<file path="config.mk">
export PLATFORM = asap7
export DESIGN_NAME = cache_miss_ctrl_flat
export DESIGN_NICKNAME = d
export VERILOG_FILES = /design/src/rtl/cache_miss_ctrl_if.sv /design/src/rtl/cache_miss_ctrl.sv /design/src/flat_wrapper.sv
export SDC_FILE = /design/constraint.sdc
export NUM_CORES = 1
export LEC_CHECK = 0
export ABC_AREA = 1
export BUFFER_PORTS_ARGS = -buffer_cell BUFx2_ASAP7_75t_R
export CAP_MARGIN = 20
export CORE_MARGIN = 1.2
export CORE_UTILIZATION = 40
export CORNER = BC
export DETAILED_ROUTE_END_ITERATION = 10
export PLACE_DENSITY = 0.66
export SLEW_MARGIN = 0
export SYNTH_ARGS = -nofsm -noshare
export SYNTH_HDL_FRONTEND = slang
export SYNTH_SLANG_ARGS = --single-unit
</file>
<file path="constraint.sdc">
# times in ps, capacitances in fF
create_clock -name clk -period 755 [get_ports clk]
set_input_delay 0 -clock clk [delete_from_list [all_inputs] [get_ports clk]]
set_output_delay 0 -clock clk [all_outputs]
set_load 1 [all_outputs]
</file>
<file path="src/rtl/cache_miss_ctrl_if.sv">
// Memory-side bus of the cache miss controller: one block request at a time,
// either a block writeback (we=1) or a block fetch (we=0).
interface cache_miss_ctrl_if #(
  parameter int ADDR_W = 32,
  parameter int BLK_W  = 128
);
  // Handshake: mem_req is the valid, mem_ack is the ready/complete strobe.
  // A request completes on the rising edge where mem_req && mem_ack; until
  // then mem_req, mem_we, mem_addr and mem_wdata hold steady. mem_rdata is
  // only meaningful alongside mem_ack on a read, and mem_ack with mem_req=0
  // carries no meaning.
  logic              mem_req;
  logic              mem_we;
  logic [ADDR_W-1:0] mem_addr;
  logic [BLK_W-1:0]  mem_wdata;
  logic              mem_ack;
  logic [BLK_W-1:0]  mem_rdata;

  modport master (
    output mem_req, mem_we, mem_addr, mem_wdata,
    input  mem_ack, mem_rdata
  );

  modport slave (
    input  mem_req, mem_we, mem_addr, mem_wdata,
    output mem_ack, mem_rdata
  );
endinterface

</file>
<file path="src/rtl/cache_miss_ctrl.sv">
// Cache miss controller: optional victim writeback, block fetch, then a single
// fill pulse. Define DIRTY_WB_SKIP_EN to skip the writeback for clean victims.
module cache_miss_ctrl #(
  parameter int ADDR_W = 32,
  parameter int TAG_W  = 20,
  parameter int BLK_W  = 128
) (
  input  logic               clk,
  input  logic               rst,
  input  logic               rd_miss,
  input  logic               wr_miss,
  input  logic               dirty,
  input  logic [ADDR_W-1:0]  miss_addr,
  input  logic [TAG_W-1:0]   victim_tag,
  input  logic [BLK_W-1:0]   victim_data,
  cache_miss_ctrl_if.master  mem,
  output logic [BLK_W-1:0]   fill_data,
  output logic               fill_wr,
  output logic               fill_rd,
  output logic               stall,
  output logic [1:0]         fsm_state
);

  localparam logic [1:0] IDLE      = 2'd0;
  localparam logic [1:0] WB_REQ    = 2'd1;
  localparam logic [1:0] FETCH_REQ = 2'd2;
  localparam logic [1:0] FILL      = 2'd3;

  localparam logic [ADDR_W-1:0] BLK_MASK = ~ADDR_W'(3);

  logic [1:0]        state;
  logic [1:0]        state_nxt;
  logic [ADDR_W-1:0] cap_addr;
  logic [TAG_W-1:0]  cap_vtag;
  logic [BLK_W-1:0]  cap_vdata;
  logic              cap_wr;
  logic              miss;
  logic              need_wb;
  logic              capture;

  assign miss    = rd_miss | wr_miss;
  assign capture = (state == IDLE) && miss;

`ifdef DIRTY_WB_SKIP_EN
  assign need_wb = dirty;
`else
  // Every victim is written back; dirty is still read so both builds share
  // one port list.
  assign need_wb = dirty | 1'b1;
`endif

  always_comb begin
    state_nxt = state;
    case (state)
      IDLE:      if (miss)        state_nxt = need_wb ? WB_REQ : FETCH_REQ;
      WB_REQ:    if (mem.mem_ack) state_nxt = FETCH_REQ;
      FETCH_REQ: if (mem.mem_ack) state_nxt = FILL;
      FILL:                       state_nxt = IDLE;
      default:                    state_nxt = IDLE;
    endcase
  end

  always_ff @(posedge clk or posedge rst) begin
    if (rst) begin
      state <= IDLE;
    end else begin
      state <= state_nxt;
    end
  end

  // Read wins when both misses are raised; the write is seen again later.
  always_ff @(posedge clk or posedge rst) begin
    if (rst) begin
      cap_addr  <= '0;
      cap_vtag  <= '0;
      cap_vdata <= '0;
      cap_wr    <= 1'b0;
    end else if (capture) begin
      cap_addr  <= miss_addr & BLK_MASK;
      cap_vtag  <= victim_tag;
      cap_vdata <= victim_data;
      cap_wr    <= ~rd_miss;
    end
  end

  always_ff @(posedge clk or posedge rst) begin
    if (rst) begin
      fill_data <= '0;
    end else if ((state == FETCH_REQ) && mem.mem_ack) begin
      fill_data <= mem.mem_rdata;
    end
  end

  // Request outputs decode only registered state, so they hold until ack.
  always_comb begin
    mem.mem_req   = 1'b0;
    mem.mem_we    = 1'b0;
    mem.mem_addr  = '0;
    mem.mem_wdata = '0;
    case (state)
      WB_REQ: begin
        mem.mem_req   = 1'b1;
        mem.mem_we    = 1'b1;
        mem.mem_addr  = {cap_vtag, cap_addr[ADDR_W-TAG_W-1:0]};
        mem.mem_wdata = cap_vdata;
      end
      FETCH_REQ: begin
        mem.mem_req  = 1'b1;
        mem.mem_addr = cap_addr;
      end
      default: ;
    endcase
  end

  assign fill_rd   = (state == FILL) && !cap_wr;
  assign fill_wr   = (state == FILL) &&  cap_wr;
  assign stall     = (state != IDLE);
  assign fsm_state = state;

endmodule
</file>
<file path="src/flat_wrapper.sv">
// flat-port wrapper written by rule: the top's interface ports become plain ports
module cache_miss_ctrl_flat 
#(
  parameter int ADDR_W = 32,
  parameter int TAG_W  = 20,
  parameter int BLK_W  = 128
)
  (clk, rst, rd_miss, wr_miss, dirty, miss_addr, victim_tag, victim_data, fill_data, fill_wr, fill_rd, stall, fsm_state, mem_mem_req, mem_mem_we, mem_mem_addr, mem_mem_wdata, mem_mem_ack, mem_mem_rdata);
  cache_miss_ctrl_if #(.ADDR_W(ADDR_W), .BLK_W(BLK_W)) mem_i ();
  input  logic clk;
  input  logic rst;
  input  logic rd_miss;
  input  logic wr_miss;
  input  logic dirty;
  input  logic [ADDR_W-1:0] miss_addr;
  input  logic [TAG_W-1:0] victim_tag;
  input  logic [BLK_W-1:0] victim_data;
  output logic [BLK_W-1:0] fill_data;
  output logic fill_wr;
  output logic fill_rd;
  output logic stall;
  output logic [1:0] fsm_state;
  output wire logic [$bits(mem_i.mem_req)-1:0] mem_mem_req;
  output wire logic [$bits(mem_i.mem_we)-1:0] mem_mem_we;
  output wire logic [$bits(mem_i.mem_addr)-1:0] mem_mem_addr;
  output wire logic [$bits(mem_i.mem_wdata)-1:0] mem_mem_wdata;
  input wire logic [$bits(mem_i.mem_ack)-1:0] mem_mem_ack;
  input wire logic [$bits(mem_i.mem_rdata)-1:0] mem_mem_rdata;
  assign mem_mem_req = mem_i.mem_req;
  assign mem_mem_we = mem_i.mem_we;
  assign mem_mem_addr = mem_i.mem_addr;
  assign mem_mem_wdata = mem_i.mem_wdata;
  assign mem_i.mem_ack = mem_mem_ack;
  assign mem_i.mem_rdata = mem_mem_rdata;
  cache_miss_ctrl #(.ADDR_W(ADDR_W), .TAG_W(TAG_W), .BLK_W(BLK_W)) u_core (.clk(clk), .rst(rst), .rd_miss(rd_miss), .wr_miss(wr_miss), .dirty(dirty), .miss_addr(miss_addr), .victim_tag(victim_tag), .victim_data(victim_data), .mem(mem_i), .fill_data(fill_data), .fill_wr(fill_wr), .fill_rd(fill_rd), .stall(stall), .fsm_state(fsm_state));
endmodule
</file>
==> summary.md, run 1 <==
| Metric | Value |
|---|---|
| Worst Hold Margin | `-13.2 ps` |
| Most used flip-flop cell after synthesis | `DFFASRHQNx1` |
| Dpl cell area | `307 um2` |
| Fin cells | `between 4000 and 5000` |
| Routed Antenna Nets | `0` |
| Period utilisation layout | `0.624` |
| Share of layout cells above drive strength 1 | `0.492` |
| Via density | `about 6.1` |
| Initial DRC Count | `490` |
| Sw power | `around 1.7 mW` |
| Register area share after synthesis | `0.461` |
| Slew Viols, Final | `14` |
| CP Class | `reg2out` |
| DP HPWL | `just under 5 mm` |
| RSZ-0062 raised after global routing | `no` |
| Share of the synthesized area in the top cell type | `0.461` |
| Worst IR Drop VDD | `a little under 5000 uV` |
| Vias post-DR | `between 20000 and 30000` |
| Worst Hold Class | `in2reg` |
| Critical path capture point type | `output pin` |
| Tightest Pin Transition | `approximately 330 ps` |
| Clock tree buffer depth | `3` |
| P&R area growth vs syn | `61.0%` |
| Pre-Repair DR Iteration Count | `4` |
| TritonCTS clock tree | `done` |
| Leading area contributor after synthesis | `DFFASRHQNx1` |
| Max H-tree Level | `1` |
| Syn Inst Count | `around 1900` |
| Total GRT Usage | `0.113` |
| WL final | `roughly 8.6 mm` |
| Internal | `2.39 mW` |
| Total of max-cap violations | `0` |
| Die Area | `approximately 760 um2` |
| Antenna diode count | `0` |
| DR WL M3 | `about 4.3 mm` |
| Worst skew pair latency | `about 68 ps` |
| Setup TNS | `0 ps` |
| Net Sw Frac | `0.412` |
| Final routed DRC violation total | `0` |
| Number of global-route vias before repair | `between 20000 and 25000` |
| Largest net degree at the start of global routing | `110` |
| Routed len/inst | `~2.0 um` |
| Outcome | `finished with violations` |
| Power Density | `9950 nW/um2` |
| WP data arrival | `about 470 ps` |
| Synth async-reset ratio | `1.00` |
| Netlist Area Pre-Place | `about 250 um2` |
| Num rows | `92` |
| M4 WL post-DR | `around 1.4 mm` |
| Mean Syn Cell Area | `around 0.14 um2` |
| Die X | `around 28 um` |
| IO Count | `between 600 and 700` |
| Finish-stage setup viols | `0` |
| Clock slew at reported path FFs | `roughly 17 ps` |
| Placer Congestion | `0.571` |
| Post-Layout Inst Area | `between 400 and 500 um2` |
| Violated checks | `hold timing, slew limit` |
| Tmin final | `~470 ps` |
| Final hold viol count | `around 270` |
| Synth warnings | `1` |
| Clock sink count | `slightly above 300` |
| Inst Count DP | `around 2900` |
| First-pass GRT wire length | `about 11 mm` |
| Clock Power Share | `0.124` |
| Max Fclk | `about 2100 MHz` |
| Synth area leaders | `DFFASRHQNx1, OAI21x1, NAND2x1` |
| Synth cell count leaders | `INVx1, OAI21x1, DFFASRHQNx1` |
| Startpoint types | `flop` |
| Distinct cells, synth | `23` |
| Most common cell in the netlist | `INVx1` |
| Count of state elements after synthesis | `slightly above 300` |
| CP max FO | `60` |
| Comb pwr share | `0.594` |
| Post-CTS setup buffer count | `0` |
| Pleak | `a little over 200 nW` |
| Sequential group share of total power | `0.283` |
| Overflow after GRT | `0` |
| Number of buffers created by CTS | `18` |
| Core footprint | `between 600 and 700 um2` |
| Nets@finish | `4279` |
| CTS root buffer | `BUFx8` |
| Req. time, crit path | `~760 ps` |
| PortBufs | `~600` |
| Relative slew slack | `-0.0182` |
| Initial core utilization | `0.407` |
| Height of the die | `27.6 um` |
| Clk_skew | `slightly below 6 ps` |
| WL M2 | `~2.5 mm` |
-- layer usage --
| metal | up-vias | share of wire | GRT usage |
|---|---|---|---|
| M6 | 0 | 0 | 0 |
| M7 | - | 0 | 0 |
| M5 | 2 | 0.049 | 0.0368 |
| M1 | 9509 | - | - |
| M3 | 2428 | 0.50 | 0.221 |
| M4 | 389 | 0.16 | 0.0537 |
| M2 | 13500 | 0.29 | 0.248 |
-- cells by family (layout without fill, tap and decap cells) --
kind of cell | Yosys count | count (layout) | synth area share
DFF | 309 | 309 | 0.461
other | 2 | 311 | 0.000344
AOI/OAI and AO/OA | 377 | 377 | 0.175
buffers and inverters | 631 | 2442 | 0.141
and+or+nand+nor | 538 | 538 | 0.223
-- cell type report --
| type | count | area (um2) |
|---|---|---|
| sequential | 309 | 117 |
| multi-input combinational | 915 | 101 |
| clock inverter | 1 | 0.102 |
| inverter | 493 | 21.7 |
| timing repair buffer | 1917 | 141 |
| tap | 231 | 6.74 |
| tie | 311 | 13.6 |
| fill | 2593 | 216 |
| clock buffer | 31 | 7.48 |
-- flip-flops by register name, summed over array words and instances (netlist names) --
name	flops
u_core.cap_addr	30
u_core.fsm_state	2
u_core.cap_vdata	128
u_core.cap_vtag	20
u_core.cap_wr	1
u_core.fill_data	128
-- per-stage QoR --
step | worst slack (ps) | util | power (mW)
after floorplan | 165 | - | 2.63
after global placement | 356 | 0.491 | 2.98
after detailed placement | 358 | 0.491 | 3.00
after CTS | 281 | 0.572 | 3.74
after global routing | 271 | 0.655 | 4.20
final | 284 | 0.655 | 4.07
-- final timing paths --
check | from | to | slack, ps | depth (start not counted)
worst max-delay path | u_core.fsm_state[0] | mem_mem_addr[23] | 284 | 5
worst min-delay path | victim_data[10] | u_core.cap_vdata[10] | -13 | 7
worst max register to register | u_core.fsm_state[0] | u_core.fill_data[33] | 291 | 7
worst min register to register | u_core.cap_wr | u_core.cap_wr | 47 | 1
max in group asynchronous | rst | u_core.fill_data[27] | 592 | 9
min in group asynchronous | rst | u_core.cap_vdata[28] | 11 | 8
-- critical path, stage by stage, from the launching register on --
cell,delay (ps)
DFFASRHQNx1,71
INVx3,55
NOR2x2,77
INVx1,129
OAI22x1,33
BUFx2,24
-- power groups by stage --
stage               combinational (mW)  clock, mW  sequential [mW]
finish                            2.42      0.503             1.15
global route                      2.52      0.523             1.16
CTS                               2.09      0.505             1.15
detailed placement                1.84          0             1.16
global placement                  1.83          0             1.16
floorplan                         1.47          0             1.16
-- placed cells by master (no fill, tap or decap), drive strengths merged --
cell / count
BUF: 1948
INV: 494
OAI21: 356
DFFASRHQN: 309
TIEHI: 309
NAND2: 260
AND3: 130
NAND3: 130
OAI22: 20
NOR2: 17
TIELO: 2
AND2: 1
AOI21: 1
-- timing repair --
action                                 4_1_cts  5_1_grt
endpoints found under the hold margin      380      371
gates resized for setup                      0        0
setup endpoints to repair                    0        0
hold buffers                               587      703
Note: power is estimated with default switching activity, not from simulation.
==> run 2: changes to the inputs <==
--- a/config.mk
+++ b/config.mk
@@ -12,7 +12,7 @@
 export CORE_UTILIZATION = 40
 export CORNER = BC
 export DETAILED_ROUTE_END_ITERATION = 10
-export PLACE_DENSITY = 0.66
+export PLACE_DENSITY = 0.68
 export SLEW_MARGIN = 0
 export SYNTH_ARGS = -nofsm -noshare
 export SYNTH_HDL_FRONTEND = slang
==> constraint.sdc (replaced) <==
# times in ps, capacitances in fF
create_clock -name clk -period 430 [get_ports clk]
set_input_delay 0 -clock clk [delete_from_list [all_inputs] [get_ports clk]]
set_output_delay 0 -clock clk [all_outputs]
set_load 1 [all_outputs]
==> run 2 against run 1 <==
Effect of this change: the flow still finishes with violations (hold timing, slew limit); utilization is 0.11 points higher; first-iteration DRC count is 3.1% lower; clock-buffer cell count is 5 lower.
==> summary.md, run 2 (synthesis gave the netlist of run 1 again) <==
| Metric | Value |
|---|---|
| Outcome | `finished with violations` |
| Violated checks | `hold timing, slew limit` |
| Regs by FF count | `u_core.cap_vdata x128, u_core.fill_data x128, u_core.cap_addr x30` |
| Fin cells | `between 4000 and 5000` |
| Height of the die | `27.6 um` |
| Pleak | `approximately 200 nW` |
| Placer Congestion | `slightly below 0.6` |
| DR WL M3 | `approximately 4.5 mm` |
| Relative slew slack | `-0.0948` |
| Finish-stage setup viols | `0` |
| DP HPWL | `about 5.0 mm` |
| Tightest Pin Transition | `roughly 350 ps` |
| Final routed DRC violation total | `0` |
| Tot Pwr | `between 7 and 8 mW` |
| WP data arrival | `about 370 ps` |
| Total GRT Usage | `0.118` |
| Share of layout cells above drive strength 1 | `0.493` |
| TritonCTS clock tree | `done` |
| Largest net degree at the start of global routing | `about 130` |
| Critical path capture point type | `output pin` |
| Commonest cells after routing, fill and taps aside | `BUFx2, INVx1, OAI21x1` |
| Pre-Repair DR Iteration Count | `6` |
| Die X | `around 28 um` |
| PortBufs | `603` |
| Number of global-route vias before repair | `between 20000 and 25000` |
| Clk_skew | `around 6.2 ps` |
| IO Count | `609` |
| Routed Antenna Nets | `0` |
| Die Area | `~760 um2` |
| Inst Count DP | `around 2900` |
| Num rows | `a little over 90` |
| WL final | `approximately 9 mm` |
| Clock tree buffer depth | `3` |
| P&R area growth vs syn | `61.3%` |
| Max Fclk | `2740 MHz` |
| Worst skew pair latency | `68 ps` |
| CP max FO | `between 70 and 80` |
| Worst IR Drop VDD | `10100 uV` |
| Antenna diode count | `0` |
| M4 WL post-DR | `approximately 1.4 mm` |
| Worst Hold Class | `in2reg` |
| Initial DRC Count | `approximately 480` |
| Post-Layout Inst Area | `410 um2` |
| Clock slew at reported path FFs | `14 ps` |
| Overflow after GRT | `0` |
| Total of max-cap violations | `0` |
| Worst Hold Margin | `-11.2 ps` |
| Period utilisation layout | `0.849` |
| WL M2 | `between 2 and 3 mm` |
| CP Class | `reg2out` |
| First-pass GRT wire length | `11.7 mm` |
| Core footprint | `around 630 um2` |
| RSZ-0062 raised after global routing | `no` |
| Max H-tree Level | `1` |
| Via density | `just over 6` |
| Most common cell after layout, fill and taps aside | `BUFx2` |
| Startpoint types | `flop` |
| Dpl cell area | `slightly above 300 um2` |
| Nets@finish | `roughly 4300` |
| Setup TNS | `0 ps` |
| Routed len/inst | `between 2 and 2.5 um` |
| Final core utilization | `0.656` |
| Slew Viols, Final | `36` |
| Final hold viol count | `between 200 and 300` |
| CTS root buffer | `BUFx8` |
| Initial core utilization | `0.407` |
| Tmin final | `365 ps` |
| Power Density | `around 17000 nW/um2` |
| Clock sink count | `~310` |
| Vias post-DR | `about 26000` |
| Number of buffers created by CTS | `18` |
| Req. time, crit path | `430 ps` |
run 2: path summary, 6_finish.rpt:
kind	cells past startpoint	slack, ps	to	start
max	5	65	mem_mem_wdata[56]	u_core.fsm_state[0]
max reg2reg	7	75	u_core.fill_data[23]	u_core.fsm_state[1]
min	7	-11	u_core.cap_vdata[104]	victim_data[104]
min in group asynchronous	7	10	u_core.fill_data[54]	rst
max in group asynchronous	7	329	u_core.cap_vdata[107]	rst
min reg2reg	4	57	u_core.cap_vdata[33]	u_core.cap_vdata[33]
run 2: what timing repair did:
item / in CTS / in global routing
setup buffers: 0 / 0
endpoints found under the hold margin: 424 / 307
hold buffers: 585 / 703
setup endpoints to repair: 0 / 0
run 2: through the flow:
step           hold slack, ps  worst slack (ps)
2_1_floorplan           0.589               139
3_3_place_gp             7.59               157
3_5_place_dp             6.84               151
4_1_cts                 -59.2              92.5
5_1_grt                 -15.2              63.2
6_report                -11.2              65.0
run 2: critical path, cell delays in order, from the launching register on:
cell and delay, ps:
DFFASRHQNx1 72, INVx3 17, BUFx6f 25, BUFx16f 28
AND3x1 43, BUFx2 16
run 2: cell type report:
type	instances	area [um2]
Clock inverter	4	0.598
Multi-Input combinational cell	915	101
Tap cell	231	6.74
Fill cell	2459	215
Inverter	493	21.7
Timing Repair Buffer	1921	142
Tie cell	311	13.6
Sequential cell	309	117
Clock buffer	26	6.74
run 2: where the power goes:
| group | switching (mW) | leakage, nW | internal (mW) |
|---|---|---|---|
| Sequential | 0.220 | 35.1 | 1.81 |
| Combinational | 2.37 | 163 | 1.93 |
| Clock | 0.402 | 6.89 | 0.442 |
run 2: per-layer routing:
metal  track usage  vias up
M7               0        -
M6               0        0
M5          0.0349        8
M4          0.0535      429
M3           0.234     2551
M2           0.258    13600
M1               -     9515
==> run 3: changes to the inputs <==
--- a/config.mk
+++ b/config.mk
@@ -5,14 +5,14 @@
 export SDC_FILE = /design/constraint.sdc
 export NUM_CORES = 1
 export LEC_CHECK = 0
-export ABC_AREA = 1
+export ABC_AREA = 0
 export BUFFER_PORTS_ARGS = -buffer_cell BUFx2_ASAP7_75t_R
 export CAP_MARGIN = 20
 export CORE_MARGIN = 1.2
 export CORE_UTILIZATION = 40
 export CORNER = BC
 export DETAILED_ROUTE_END_ITERATION = 10
-export PLACE_DENSITY = 0.68
+export PLACE_DENSITY = 0.67
 export SLEW_MARGIN = 0
 export SYNTH_ARGS = -nofsm -noshare
 export SYNTH_HDL_FRONTEND = slang
==> constraint.sdc (replaced) <==
# times in ps, capacitances in fF
create_clock -name clk -period 350 [get_ports clk]
set_input_delay 0 -clock clk [delete_from_list [all_inputs] [get_ports clk]]
set_output_delay 0 -clock clk [all_outputs]
set_load 1 [all_outputs]
==> run 3 against run 2 <==
Effect of this change: worst hold slack lost 11 ps; sequential share of layout area grew 2.7 points; clock power grew 22%; total power grew 21%; critical path type unchanged; sequential cell count is the same; global-route usage grew 0.086 points; the run still ends with hold timing, slew limit unresolved.
==> summary.md, run 3 <==
| Metric | Value |
|---|---|
| Outcome | `finished with violations` |
| R2R Path End | `u_core.fill_data[9]` |
| Share of the synthesized area in the top cell type | `0.519` |
| CP max FO | `132` |
| Final core utilization | `0.673` |
| Tmin final | `330 ps` |
| DR WL M3 | `between 4 and 5 mm` |
| Register area share after synthesis | `0.519` |
| Initial core utilization | `0.406` |
| Clock sink count | `a little over 300` |
| Worst skew pair latency | `between 60 and 70 ps` |
| Core footprint | `approximately 560 um2` |
| WL M2 | `between 2 and 2.5 mm` |
| Most used flip-flop cell after synthesis | `DFFASRHQNx1` |
| Crit-path cells | `BUFx3, INVx3, BUFx6f, AND3x1, BUFx2` |
| Initial DRC Count | `472` |
| Hold path start | `miss_addr[25]` |
| Most common cell after layout, fill and taps aside | `BUFx2` |
| FF-to-FF setup slack | `slightly above 80 ps` |
| Total GRT Usage | `0.119` |
| Tightest Pin Transition | `354 ps` |
| Num rows | `just under 90` |
| Post-Layout Inst Area | `~370 um2` |
| Netlist Area Pre-Place | `around 230 um2` |
| Max incr delay on CP | `around 46 ps` |
| Count of state elements after synthesis | `around 300` |
| Inst Count DP | `about 2700` |
| Dpl cell area | `between 200 and 300 um2` |
| Commonest cells after routing, fill and taps aside | `BUFx2, INVx1, DFFASRHQNx1, TIEHIx1` |
| Req. time, crit path | `between 300 and 400 ps` |
| FF+latch area | `approximately 120 um2` |
| P&R area growth vs syn | `65.9%` |
| Worst Hold Class | `in2reg` |
| Max Fclk | `3030 MHz` |
| Clock tree buffer depth | `3` |
| Share of layout cells above drive strength 1 | `0.599` |
| CTS root buffer | `BUFx8` |
| Nets@finish | `4001` |
| First-pass GRT wire length | `between 10 and 15 mm` |
| Synth area leaders | `DFFASRHQNx1, INVx1, OA21x2` |
| Violated checks | `hold timing, slew limit` |
| Period utilisation layout | `0.943` |
| Mean Syn Cell Area | `roughly 0.14 um2` |
| Hold EP | `u_core.cap_addr[25]` |
| IO Count | `609` |
| Fillers | `roughly 2200` |
| Final routed DRC violation total | `0` |
| TritonCTS clock tree | `done` |
| Routed len/inst | `between 2 and 2.5 um` |
| Pleak | `202 nW` |
| Via density | `between 6 and 7` |
| Antenna diode count | `0` |
| Regs by FF count | `u_core.cap_vdata x128, u_core.fill_data x128, u_core.cap_addr x30` |
| Worst IR Drop VDD | `6610 uV` |
| Worst Hold Margin | `-21.9 ps` |
| Die X | `26.2 um` |
| Height of the die | `between 20 and 30 um` |
| Startpoint types | `flop` |
| Most common cell in the netlist | `INVx1` |
| Setup TNS | `0 ps` |
| Number of buffers created by CTS | `18` |
| Number of global-route vias before repair | `roughly 20000` |
| Reg-to-reg startpoint | `u_core.fsm_state[1]` |
| Clk_skew | `a little under 7 ps` |
| Synth warnings | `1` |
| CP Class | `reg2out` |
| Placer Congestion | `a little under 0.6` |
| DP HPWL | `4.79 mm` |
| Leading area contributor after synthesis | `DFFASRHQNx1` |
| M4 WL post-DR | `between 1 and 1.5 mm` |
| Area of the multi-input gates | `slightly below 80 um2` |
| FF-to-FF path depth | `5` |
| Slew Viols, Final | `67` |
| Fin cells | `approximately 3900` |
| Power Density | `23200 nW/um2` |
| Final hold viol count | `roughly 130` |
| Hold path depth | `5` |
| Synth cell count leaders | `INVx1, DFFASRHQNx1, OA21x2, OR2x2, AND3x1` |
| Critical path capture point type | `output pin` |
| Routed Antenna Nets | `0` |
| Die Area | `approximately 700 um2` |
| Synth async-reset ratio | `1.00` |
| Largest net degree at the start of global routing | `133` |
| Clock slew at reported path FFs | `roughly 20 ps` |
| Finish-stage setup viols | `0` |
| Max H-tree Level | `1` |
| WL final | `approximately 8.3 mm` |
| Total of max-cap violations | `0` |
| Vias post-DR | `about 24000` |
| Slowest CP cell | `DFFASRHQNx1` |
| Overflow after GRT | `0` |
| Relative slew slack | `-0.107` |
| PortBufs | `between 600 and 700` |
| WP data arrival | `330 ps` |
| Distinct cells, synth | `24` |
| RSZ-0062 raised after global routing | `no` |
| Syn Inst Count | `~1700` |
| Pre-Repair DR Iteration Count | `4` |
## run 3: changes by cell type after synthesis, sizes merged, moves of 51 or more
| cell | previous run | this run |
|---|---|---|
| AND4 | 0 | 128 |
| INV | 493 | 442 |
| OA21 | 0 | 178 |
| AOI21 | 1 | 128 |
| NAND2 | 260 | 4 |
| OAI21 | 356 | 2 |
| NAND3 | 130 | 0 |
| OR2 | 0 | 178 |
## run 3: kinds of logic after synthesis
logic type,after synthesis,share of synthesized area
AND/OR/NAND/NOR,453,0.184
flip-flops,309,0.519
AO/OA/AOI/OAI,331,0.162
other,2,0.000387
XOR/XNOR,1,0.000710
buffers and inverters,574,0.134
## run 3: worst max path at each step
stage | from | to | slack, ps | depth (start not counted)
floorplan | rst | u_core.cap_addr[10] | 59 | 1
global placement | u_core.fsm_state[1] | u_core.fill_data[79] | 112 | 4
detailed placement | u_core.fsm_state[1] | u_core.fill_data[75] | 112 | 4
CTS | u_core.fsm_state[0] | mem_mem_addr[14] | 54 | 5
global route | u_core.fsm_state[0] | mem_mem_wdata[112] | 22 | 5
finish | u_core.fsm_state[0] | mem_mem_wdata[112] | 20 | 5
## run 3: what timing repair did
| action | 4_1_cts | 5_1_grt |
|---|---|---|
| resized for setup | 0 | 5 |
| endpoints found under the setup margin | 0 | 20 |
| setup buffers | 0 | 1 |
| endpoints found under the hold margin | 476 | 309 |
| hold buffers | 539 | 647 |
## run 3: critical path, delay by kind of cell (launching register included)
kind                   cells  cell delay (ps)
buffers and inverters      4               63
AND/OR/NAND/NOR            1               42
flip-flops                 1               46
## run 3: stage by stage
stage	hold slack (ps)	power (mW)	setup slack, ps
global placement	12.8	6.65	112
CTS	-52.5	8.30	54.1
detailed placement	13.4	6.69	112
floorplan	-4.54	5.61	58.6
global route	-22.6	8.94	22.0
finish	-21.9	8.68	20.0
## run 3: area by class of cell
cell class,instances,share of cell area
Sequential cell,309,0.313
Tie cell,311,0.0363
Clock inverter,4,0.000973
Inverter,442,0.0519
Clock buffer,27,0.0181
Multi-Input combinational cell,785,0.209
Tap cell,174,0.0135
Timing Repair Buffer,1820,0.357
## run 3: routing by layer
metal	GRT usage	share of wire
M2	0.261	0.28
M3	0.231	0.49
M4	0.0574	0.17
M5	0.0375	0.055
M6	0	0
M7	0	0
## run 3: power by group
group | switching [mW] | internal, mW
Clock | 0.484 | 0.542
Sequential | 0.406 | 2.36
Combinational | 2.16 | 2.73
Total | 3.05 | 5.64
